## src/rtl/sync_fifo_flex.sv

```systemverilog
`default_nettype none
// ============================================================================
//  Module   : sync_fifo_flex
//  Purpose  : Single-clock FIFO with arbitrary depth, occupancy count,
//             almost-full/empty thresholds, FWFT or registered read, flush,
//             and sticky overflow/underflow flags.
//  Revision : 1.0  initial release
// ============================================================================
module sync_fifo_flex #(
    parameter int WIDTH     = 8,
    parameter int DEPTH     = 16,
    parameter int AF_THRESH = DEPTH - 2,
    parameter int AE_THRESH = 2,
    parameter int FWFT      = 1
) (
    input  logic                       clk,
    input  logic                       rst,
    input  logic                       clr,
    input  logic [WIDTH-1:0]           wdata,
    input  logic                       wen,
    output logic                       full,
    output logic                       almost_full,
    input  logic                       ren,
    output logic [WIDTH-1:0]           rdata,
    output logic                       rvalid,
    output logic                       empty,
    output logic                       almost_empty,
    output logic [$clog2(DEPTH+1)-1:0] count,
    output logic                       overflow,
    output logic                       underflow
);

    localparam int c_CW = $clog2(DEPTH + 1);
    localparam int c_AW = $clog2(DEPTH);
    localparam logic [c_AW-1:0] c_LAST_IDX  = c_AW'(DEPTH - 1);
    localparam logic [c_CW-1:0] c_FULL_CNT  = c_CW'(DEPTH);
    localparam logic [c_CW-1:0] c_AF_CNT    = c_CW'(AF_THRESH);
    localparam logic [c_CW-1:0] c_AE_CNT    = c_CW'(AE_THRESH);

    logic [WIDTH-1:0] r_mem [DEPTH];
    logic [c_AW-1:0]  r_wr_idx;
    logic [c_AW-1:0]  r_rd_idx;
    logic [c_CW-1:0]  r_count;
    logic             r_overflow;
    logic             r_underflow;

    logic w_full;
    logic w_empty;
    logic w_wa;
    logic w_ra;

    // Flags decode only the registered count, never the live requests.
    assign w_full  = (r_count == c_FULL_CNT);
    assign w_empty = (r_count == '0);
    assign w_wa    = wen & ~w_full;
    assign w_ra    = ren & ~w_empty;

    always_ff @(posedge clk) begin
        if (w_wa && !rst && !clr) begin
            r_mem[r_wr_idx] <= wdata;
        end
    end

    always_ff @(posedge clk) begin
        if (rst || clr) begin
            r_wr_idx    <= '0;
            r_rd_idx    <= '0;
            r_count     <= '0;
            r_overflow  <= 1'b0;
            r_underflow <= 1'b0;
        end else begin
            if (w_wa) begin
                r_wr_idx <= (r_wr_idx == c_LAST_IDX) ? '0 : r_wr_idx + 1'b1;
            end
            if (w_ra) begin
                r_rd_idx <= (r_rd_idx == c_LAST_IDX) ? '0 : r_rd_idx + 1'b1;
            end
            case ({w_wa, w_ra})
                2'b10:   r_count <= r_count + 1'b1;
                2'b01:   r_count <= r_count - 1'b1;
                default: r_count <= r_count;
            endcase
            if (wen && w_full) begin
                r_overflow <= 1'b1;
            end
            if (ren && w_empty) begin
                r_underflow <= 1'b1;
            end
        end
    end

    generate
        if (FWFT != 0) begin : g_fwft
            assign rdata  = w_empty ? '0 : r_mem[r_rd_idx];
            assign rvalid = ~w_empty;
        end else begin : g_reg_read
            logic [WIDTH-1:0] r_rdata;
            logic             r_rvalid;

            // Flush drops the valid strobe but keeps the last popped word.
            always_ff @(posedge clk) begin
                if (rst) begin
                    r_rdata  <= '0;
                    r_rvalid <= 1'b0;
                end else if (clr) begin
                    r_rvalid <= 1'b0;
                end else if (w_ra) begin
                    r_rdata  <= r_mem[r_rd_idx];
                    r_rvalid <= 1'b1;
                end else begin
                    r_rvalid <= 1'b0;
                end
            end

            assign rdata  = r_rdata;
            assign rvalid = r_rvalid;
        end
    endgenerate

    assign full         = w_full;
    assign empty        = w_empty;
    assign almost_full  = (r_count >= c_AF_CNT);
    assign almost_empty = (r_count <= c_AE_CNT);
    assign count        = r_count;
    assign overflow     = r_overflow;
    assign underflow    = r_underflow;

endmodule
`default_nettype wire

```

## config.mk

```make
export PLATFORM = asap7
export DESIGN_NAME = sync_fifo_flex
export DESIGN_NICKNAME = d
export VERILOG_FILES = /design/src/rtl/sync_fifo_flex.sv
export SDC_FILE = /design/constraint.sdc
export NUM_CORES = 1
export LEC_CHECK = 0
export BUFFER_PORTS_ARGS = -buffer_cell BUFx2_ASAP7_75t_R
export CAP_MARGIN = 5
export CORE_MARGIN = 2
export CORE_UTILIZATION = 47
export CORNER = TC
export DETAILED_ROUTE_END_ITERATION = 12
export PLACE_DENSITY = 0.66
export SETUP_SLACK_MARGIN = 40.0
export SYNTH_ARGS = -nofsm -noshare
export SYNTH_HDL_FRONTEND = slang
export SYNTH_SLANG_ARGS = --single-unit
```

## constraint.sdc

```tcl
# times in ps, capacitances in fF
create_clock -name clk -period 934 [get_ports clk]
set_clock_uncertainty 10 [all_clocks]
set_input_delay 140.1 -clock clk [delete_from_list [all_inputs] [get_ports clk]]
set_output_delay 140.1 -clock clk [all_outputs]
set_load 0.5 [all_outputs]
```

---- Word level (Yosys, flattened, before mapping) ----
Memory sizes are Yosys's and may differ from the RTL's. A register that Yosys moved wholly into a read port is not among the register bits.
Cells that the tools add are included.
storage, ports and cells
  register bits after elaboration ......... 15
  bits in writable memories ............... 128
  input port bits ......................... 13
  output and inout port bits .............. 20
  word-level logic and storage cells ...... 38
  memories ................................ 1
memories
  name   words  bits a word  rd ports  clocked after memory_dff  wr ports  RTL line  text
  r_mem  16     8            1         1                         1         40        logic [WIDTH-1:0] r_mem [DEPTH];
cells by class
  add/sub/neg operators ................... 4
  $lt $le $gt $ge ......................... 2
  eq/ne operators ......................... 5
  mux-type cells .......................... 8
  bitwise gates (word level) .............. 4
  reductions and logical operators ........ 9
operator list
  kind                 count
  $mux 4               4
  $pmux 5 s2           1
  $add 4x1->4 const B  2
  $eq 4x4->1 const B   2
  $mux 8               1
  $add 5x1->5 const B  1
  $eq 5x5->1 const B   1
  $ge 5x4->1 const B   1
  $le 5x2->1 const B   1
  $logic_not 5->1      1
  $sub 5x1->5 const B  1
  $logic_and 1x1->1    4
  $and 1x1->1          2
  $eq 2x1->1 const B   1
  $eq 2x2->1 const B   1
  $logic_not 1->1      2
  $mux 1               2
  $not 1->1            2
  $reduce_bool 2->1    1
  $logic_or 1x1->1     1

---- Longest topological paths before layout ----
Gate-level depths: netlist of the first run.
  depth after elaboration ................. 7
  mapped depth ............................ 12
  gate-level depth less buffers ........... 10

---- Worst setup path after synthesis of the first run ----
No wires, ideal clock.
  kind .................................... input to register
  from .................................... input port ren
  to ...................................... register r_count[3], in the netlist count[3]
  setup time .............................. 20.7 ps
  arrival time ............................ 370.0 ps
  path slack .............................. 533.3 ps
  cell stages on the path ................. 10
  cells stage by stage .................... INVx1 OR2x2 NOR2x1 FAx1 INVx1 FAx1 INVx1 OA211x2 OR3x1 AOI21x1
between the ends
  cells in the longest elaborated chain, start to end .. 3
ends and longest elaborated chain
  item                                                    RTL line  text
  start: declaration                                      23        input logic ren,
  $and 1x1->1 *                                           56        assign w_ra = ren & ~w_empty;
  $eq 2x1->1 / $eq 2x2->1 (equally long branches)         78        case ({w_wa, w_ra})
  $pmux 5 s2 / $reduce_bool 2->1 (equally long branches)  n/a
  end signal: assignment                                  79        2'b10: r_count <= r_count + 1'b1;
  end signal: assignment                                  80        2'b01: r_count <= r_count - 1'b1;
  end signal: assignment                                  81        default: r_count <= r_count;
  end: declaration                                        43        logic [c_CW-1:0] r_count;
Mark *: on every way between the ends. The rest lies on a longest branch, timed or not.
A chain may end at the register's enable or synchronous reset.

==> run metrics, run 1 <==
switching share of power roughly 24%; Clock H-tree levels 4; DR iter-0 viols roughly 170; status finished clean; M2 wire length just over 800 microns; worst hold start r_mem[10][4]; Arr. time, crit path 489 ps; num ports 33; Cells after Synth ~810; critical path class reg2out; syn avg cell area about 0.13 sq um; Hold Buf Count CTS 0; GPL Wtd Cong 0.563; Top FF cell, synth DFFHQNx1; Final Max Slew Viols 0; total iterations of the first detailed-routing run 4; clock power share between 40% and 50%; commonest non-fill, non-tap cell in the layout DFFHQNx1; final wirelength between 2000 and 2500 microns; Post-Route Setup TNS 0 ps; post-CTS setup buffers 0; Slew headroom 29.1%; worst-skew pair later-pin latency ~87 ps; hold crit path type reg2reg; Die Height between 15 and 20 microns; Pint 0.354 mW; R2R depth 10; final worst slack slightly below 300 ps; WL M3 approximately 1100 microns; nets@finish slightly above 800; asr flop ratio synth 0%; Syn Nets a little over 800; TritonCTS buffer count 17; Core Box Area between 200 and 250 sq um; Reg-to-Reg End count[3]; R2R setup slack roughly 520 ps; Top Metal Used M5; P_sw approximately 0.11 mW; post-synthesis sequential area ratio between 40% and 50%; post_cts resized 0; CP endpoint kind primary output; setup slack at placement ~400 ps; global route total overflow 0; CTS Buffer Depth 2; Final period util between 60% and 70%; Syn-to-layout area delta 6.86%; Antenna Nets Post-Route 0; Post-DP Area approximately 100 sq um; worst r2r src count[1]; max-cap violations 0; clock slew at reported path FFs roughly 18 ps; hpwl dp 1450 microns; M4 WL ~190 microns; hold path depth 2; vias in the first global route 6066; Port-buffer cells 32; Root Buffer BUFx4; DRC 0; maximum clock frequency roughly 1.6 GHz; Pwr Total around 0.47 mW; final instance area 109 sq um; CP Launch Type register; final setup fails 0; clk sink count roughly 150; Initial Util 48.7%; final critical-path required period around 640 ps; Leakage about 100 nW; worst vdd ir roughly 1500 uV; Worst Hold Endpoint r_mem[10][4]; Vias 6760; final hold violation count 0; die width 18.7 microns; first-pass GRT wire length about 3200 microns; share of layout cells above drive strength 1 about 25%; Syn. warnings 1; ant diodes 0; total die area roughly 350 sq um; most frequent cells in the layout DFFHQNx1, AO21x1, NOR2x1; FP Rows 53; Avg WL per Cell ~2.3 microns; vias per cell about 7.4; Least-Margin Pin Slew roughly 230 ps; sequential power share between 40% and 50%; Post-Synthesis Cell Area 102 sq um; All-Layer GR Usage 7.33%; RSZ-0062 raised after global routing false; combinational share of power between 10% and 20%; CTS tree built; flip-flop and latch count after synthesis 147; largest net degree at the start of global routing 71; Netlist cell types 28; cell area power density about 4300 nW/um^2; CP Max Fanout 70; CP required about 780 ps
## layout make-up
| cell class | count | area [sq um] |
|---|---|---|
| multi-input cells | 512 | 49.9 |
| fillers | 1064 | 100 |
| repair buffers | 34 | 2.68 |
| clock buffers | 23 | 5.16 |
| well taps | 106 | 3.09 |
| flip-flops and latches | 147 | 42.9 |
| clock inverters | 9 | 1.52 |
| inverters | 85 | 3.72 |
## state kept, by name, indices dropped and copies added (netlist names), named ones only
register	count
overflow	1
underflow	1
r_wr_idx	4
count	5
r_rd_idx	4
r_mem	128
## stage by stage
stage | std cells | util [%] | hold WS (ps)
floorplan | 806 | - | 54.3
global placement | 883 | 48.7 | 55.3
detailed placement | 883 | 48.7 | 55.5
CTS | 915 | 51.9 | 55.6
global route | 916 | 52.0 | 57.8
finish | 916 | 52.0 | 55.3
## cells by family after synthesis
logic type,count (synthesis),share of synthesized area [%]
AND/OR/NAND/NOR,261,23.6
AO/OA/AOI/OAI,243,24.0
buffers and inverters,147,9.02
flip-flops,147,42.0
XOR/XNOR,6,0.944
adder cells (fa/ha/maj),2,0.400
## cells in the mapped netlist (all sizes together), types with 5 or more instances
cell type	count	area [sq um]
AND2	17	1.49
AND3	13	1.14
AND4	10	1.02
AO21	125	11.0
AO221	9	1.31
BUF	62	5.48
DFFHQN	147	42.9
INV	85	3.72
NAND2	85	7.44
NOR2	113	9.89
OA21	43	4.39
OA211	60	7.00
OR3	5	0.437
OR4	10	1.02
## how the worst max path moves through the flow
stage | start | to | slack (ps) | depth (start not counted)
finish | register | rdata[7] | 295 | 6
global route | register | rdata[4] | 282 | 6
CTS | register | rdata[7] | 308 | 6
detailed placement | register | rdata[7] | 402 | 6
global placement | register | rdata[7] | 403 | 6
floorplan | ren | count[3] | 533 | 10
## per-layer routing
| metal | vias up | GRT usage (%) |
|---|---|---|
| M2 | 3733 | 16.3 |
| M6 | 0 | 0 |
| M4 | 38 | 2.19 |
| M5 | 0 | 1.80 |
| M7 | - | 0 |
| M3 | 333 | 15.2 |
| M1 | 2656 | - |
## critical path, cell delays in order, from the launching register on
cell and delay [ps]:
DFFHQNx3 151, BUFx6f 73, NAND2x1 15, OA211x2 40
OR4x1 43, AO221x1 30, BUFx2 20
## power groups by stage
stage	Sequential [mW]	Clock, mW	Combinational, mW
detailed placement	0.215	0	0.0556
finish	0.209	0.204	0.0557
global route	0.209	0.210	0.0587
floorplan	0.213	0	0.0478
global placement	0.215	0	0.0551
CTS	0.209	0.205	0.0558
No activity file was read; power rests on OpenSTA's default activity.
==> run 2: changes to the inputs <==
Settings changed: PLACE_DENSITY 0.66 to 0.68.
Clock period 934 ps to 580 ps, I/O delays scaled along.
==> run metrics, run 2 (synthesis results as in run 1) <==
status complete, but fails checks; failing checks slew limit, setup timing; Final period util 104%; Syn-to-layout area delta 6.64%; final critical-path required period 604 ps; crit-path cells BUFx8 -> OA211x2 -> OR4x1 -> AO221x1 -> BUFx2; final wirelength 2030 microns (-4.2%); worst hold slack 19.8 ps (-35.5 ps); vias per cell 7.38 (about the same); Antenna Nets Post-Route 0 (unchanged); largest net degree at the start of global routing 129 (+82%); Leakage 103 nW (+0.40%); Port-buffer cells 32 (unchanged); max FFs per register 128 (unchanged); clock slew at reported path FFs 16 ps (about the same); commonest non-fill, non-tap cell in the layout DFFHQNx1; post_cts resized 0 (unchanged); TritonCTS buffer count 17 (unchanged); Arr. time, crit path 507 ps (+18 ps); total die area 351 sq um (unchanged); CP endpoint kind primary output; critical path class reg2out; Slew headroom -22.6% (-52 points); Util after Layout 51.9% (-0.11 points); Root Buffer BUFx4; CTS tree built; final setup fails 8 (+8); Avg WL per Cell 2.21 microns (-4.3%); CP required 483 ps (-301 ps); FP Rows 53 (unchanged); combinational share of power 11.9% (about the same); Final Max Slew Viols 81 (+81); Initial Util 48.7% (unchanged); Die Height 18.7 microns (unchanged); sequential power share 44.1% (-0.5 points); final hold violation count 0 (unchanged); post-CTS setup buffers 0 (unchanged); DRC 0 (unchanged); num ports 33 (unchanged); GPL Wtd Cong 0.553 (-1.8%); total iterations of the first detailed-routing run 4 (unchanged); Core Box Area 209 sq um (unchanged); hpwl dp 1330 microns (-8.0%); die width 18.7 microns (unchanged); clk sink count 147 (unchanged); slowest CP cell OA211x2; share of layout cells above drive strength 1 25.4% (+0.092 points); vias in the first global route 6087 (+0.35%); fin cells 917 (+0.11%); cell area power density 7000 nW/um^2 (+63%); Clock H-tree levels 4 (unchanged); switching share of power 23.3% (-1.1 points); first-pass GRT wire length 3140 microns (-2.4%); maximum clock frequency between 1.5 and 2 GHz; max-cap violations 0 (unchanged); Pwr Total 0.761 mW (+63%); most frequent cells in the layout DFFHQNx1, AO21x1, NOR2x1; RSZ-0062 raised after global routing false; Pint 0.584 mW (+65%); final worst slack -23.7 ps (-319 ps); CTS Buffer Depth 2 (unchanged); CP Max Fanout 128 (+83%); nets@finish 813 (+0.12%); ant diodes 0 (unchanged); CP peak stage delay 96 ps (-54 ps); worst-skew pair later-pin latency 89 ps (+2 ps); Hold Buf Count CTS 0 (unchanged); clock power share 44.0% (+0.5 points); Cells after DPL 885 (+0.23%); Reg with most FFs r_mem; Least-Margin Pin Slew 392 ps (+166 ps); worst vdd ir 2330 uV (+56%); All-Layer GR Usage 7.04% (-0.30 points); DR iter-0 viols 233 (+39%); hold crit path type in2reg; setup slack at placement 154 ps (-248 ps); CP Launch Type register; global route total overflow 0 (unchanged); Vias 6769 (+0.13%); P_sw 0.177 mW (+55%)
## run 2: cell types whose count changed in the layout (fill, tap and decap cells not counted), sizes merged
cell and delta:
INV -2, BUF +5, CKINVDC -2
## run 2: final timing paths
check | startpoint | end | slack [ps] | depth (start not counted)
max | register | rdata[2] | -24 | 5
min | clr | count[3] | 20 | 3
max reg2reg | count[3] | r_mem[0][0] | 149 | 5
min reg2reg | r_rd_idx[1] | register | 54 | 2
## run 2: layer usage
layer,routed length [microns],track usage (%)
M7,0,0
M6,0,0
M3,1000,14.4
M2,799,15.8
M5,44,1.45
M4,181,2.39
## run 2: power by group through the flow
stage	combinational, mW	clock [mW]	sequential [mW]
3_5_place_dp	0.0904	0	0.345
2_1_floorplan	0.0769	0	0.343
6_report	0.0904	0.335	0.336
3_3_place_gp	0.0895	0	0.345
5_1_grt	0.0951	0.346	0.336
4_1_cts	0.0909	0.336	0.336
## run 2: area by class of cell
class	instances	area [sq um]
Clock inverter	5	0.685
Timing Repair Buffer	35	2.68
Fill cell	1010	101
Tap cell	106	3.09
Multi-Input combinational cell	512	49.9
Clock buffer	27	5.76
Inverter	85	3.72
Sequential cell	147	42.9
## run 2: critical path: cells and delay by family, from the launching register on
family,cells,cell delay (ps)
buffers and inverters,2,61
AND/OR/NAND/NOR,1,41
AO/OA/AOI/OAI,2,130
flip-flops,1,68
## run 2: metrics by stage
step	instance area, sq um	TNS, ps
after floorplan	102	0
after detailed placement	102	0
after global routing	109	0
after CTS	109	0
after global placement	102	0
final	109	-148
==> run 3: changes to the inputs <==
--- a/config.mk
+++ b/config.mk
@@ -8,4 +8,5 @@
 export BUFFER_PORTS_ARGS = -buffer_cell BUFx2_ASAP7_75t_R
 export CAP_MARGIN = 5
+export CORE_ASPECT_RATIO = 0.7
 export CORE_MARGIN = 2
 export CORE_UTILIZATION = 47
@@ -13,5 +14,5 @@
 export DETAILED_ROUTE_END_ITERATION = 12
 export PLACE_DENSITY = 0.68
-export SETUP_SLACK_MARGIN = 40.0
+export SETUP_SLACK_MARGIN = 2.0
 export SYNTH_ARGS = -nofsm -noshare
 export SYNTH_HDL_FRONTEND = slang
==> constraint.sdc (replaced) <==
# times in ps, capacitances in fF
create_clock -name clk -period 580 [get_ports clk]
set_clock_uncertainty 10 [all_clocks]
set_input_delay 0 -clock clk [delete_from_list [all_inputs] [get_ports clk]]
set_output_delay 0 -clock clk [all_outputs]
set_load 0.5 [all_outputs]
==> run metrics, run 3 (synthesis results as in run 1) <==
status complete, but fails checks; failing checks slew limit; share of layout cells above drive strength 1 29.3% (+3.9 points); total iterations of the first detailed-routing run 4 (unchanged); first-pass GRT wire length 3260 microns (+3.8%); commonest non-fill, non-tap cell in the layout DFFHQNx1; TritonCTS buffer count 17 (unchanged); combinational share of power 13.7% (+1.8 points); Avg WL per Cell 2.24 microns (+1.3%); Least-Margin Pin Slew 373 ps (-19.7 ps); Initial Util 47.8% (-0.87 points); maximum clock frequency 2.01 GHz (+21%); Arr. time, crit path 487 ps (-20 ps); clock slew at reported path FFs 16 ps (about the same); FP Rows 45 (-15%); Leakage 105 nW (+1.3%); CP Launch Type register; DRC 0 (unchanged); Pwr Total 0.706 mW (-7.3%); CP peak stage delay 92 ps (-4 ps); GPL Wtd Cong 0.574 (+3.8%); Pint 0.533 mW (-8.7%); num ports 33 (unchanged); crit-path cells BUFx6f -> OA211x2 -> OR4x1 -> AO221x1 -> BUFx2; CP endpoint kind primary output; final setup fails 0 (-8); Root Buffer BUFx4; final critical-path required period 497 ps (-107 ps); P_sw 0.173 mW (-2.4%); post_cts resized 0 (unchanged); Hold Buf Count CTS 47 (+47); critical path class reg2out; Slew headroom -16.5% (+6.2 points); final wirelength 2120 microns (+4.5%); Clock H-tree levels 4 (unchanged); CP Max Fanout 128 (unchanged); vias in the first global route 6334 (+4.1%); most frequent cells in the layout DFFHQNx1, AO21x1, NOR2x1; worst-skew pair later-pin latency 86 ps (-4 ps); CTS Buffer Depth 2 (unchanged); Syn-to-layout area delta 7.99%; largest net degree at the start of global routing 129 (unchanged); max FFs per register 128 (unchanged); Antenna Nets Post-Route 0 (unchanged); RSZ-0062 raised after global routing false; max-cap violations 0 (unchanged); Final period util 85.7% (-18 points); ant diodes 0 (unchanged); hold crit path type in2reg; Filler Cells Inserted 1072 (+6.1%); Final Max Slew Viols 54 (-33%); All-Layer GR Usage 7.26% (+0.23 points); CTS tree built; post-CTS setup buffers 0 (unchanged); DR iter-0 viols 236 (+1.3%); Core Box Area 213 sq um (+1.8%); die width 21.6 microns (+15%); register area 42.9 sq um (unchanged); Port-buffer cells 32 (unchanged); Vias 7088 (+4.7%); hpwl dp 1380 microns (+3.8%); final hold violation count 0 (unchanged); slowest CP cell OA211x2; CP required 570 ps (+87 ps); cell area power density 6410 nW/um^2 (-8.4%); sequential power share 47.7% (+3.6 points); vias per cell 7.49 (+1.5%); clk sink count 147 (unchanged); global route total overflow 0 (unchanged); total die area 353 sq um (+0.54%); Reg with most FFs r_mem; clock power share 38.7% (-5.3 points); nets@finish 859 (+5.7%); Post-Route Setup TNS 0 ps (+148 ps); switching share of power 24.5% (+1.2 points); Die Height 16.3 microns (-13%); worst vdd ir 2380 uV (+2.5%); worst hold slack 0.663 ps (-19.1 ps); Multi-input gate area 49.9 sq um (unchanged)
-- run 3: power by group through the flow --
stage	clock network, mW	registers [mW]	logic (mW)
detailed placement	0	0.346	0.0893
finish	0.273	0.337	0.0966
global route	0.283	0.337	0.101
floorplan	0	0.343	0.0769
global placement	0	0.346	0.0889
CTS	0.274	0.337	0.0963
-- run 3: critical path: cells and delay by family, from the launching register on --
| family | cells | cell delay [ps] |
|---|---|---|
| AO/OA/AOI/OAI | 2 | 125 |
| buffers and inverters | 2 | 58 |
| flip-flops | 1 | 69 |
| AND/OR/NAND/NOR | 1 | 42 |
-- run 3: final cells by class --
class                   instances  share of cell area, %
multi-input cells             512                   45.3
flip-flops and latches        147                   39.0
repair buffers                 81                   5.55
clock buffers                  24                   3.89
inverters                      85                   3.38
well taps                      90                   2.38
clock inverters                 7                  0.530
-- run 3: per-stage QoR --
step                util [%]  cells  setup WS (ps)  cell area [sq um]
finish                  51.6    946           83.0                110
global route            51.6    946           68.8                110
CTS                     51.5    945           90.4                110
detailed placement      47.7    867            163                102
global placement        47.7    867            174                102
floorplan                  -    806            204                102
-- run 3: layer usage --
metal / GRT usage [%] / routed length [microns] / share of wire, %
M7: 0 / 0 / 0
M6: 0 / 3 / 0.14
M5: 1.61 / 47 / 2.2
M4: 1.84 / 196 / 9.3
M3: 14.1 / 996 / 47
M2: 17.7 / 874 / 41
-- run 3: final timing paths --
path | start | to | slack [ps] | cells past startpoint
max | register | rdata[2] | 83 | 5
min | rst | register | 0.7 | 4
max reg2reg | count[2] | count[3] | 148 | 11
min reg2reg | r_mem[14][7] | r_mem[14][7] | 56 | 2
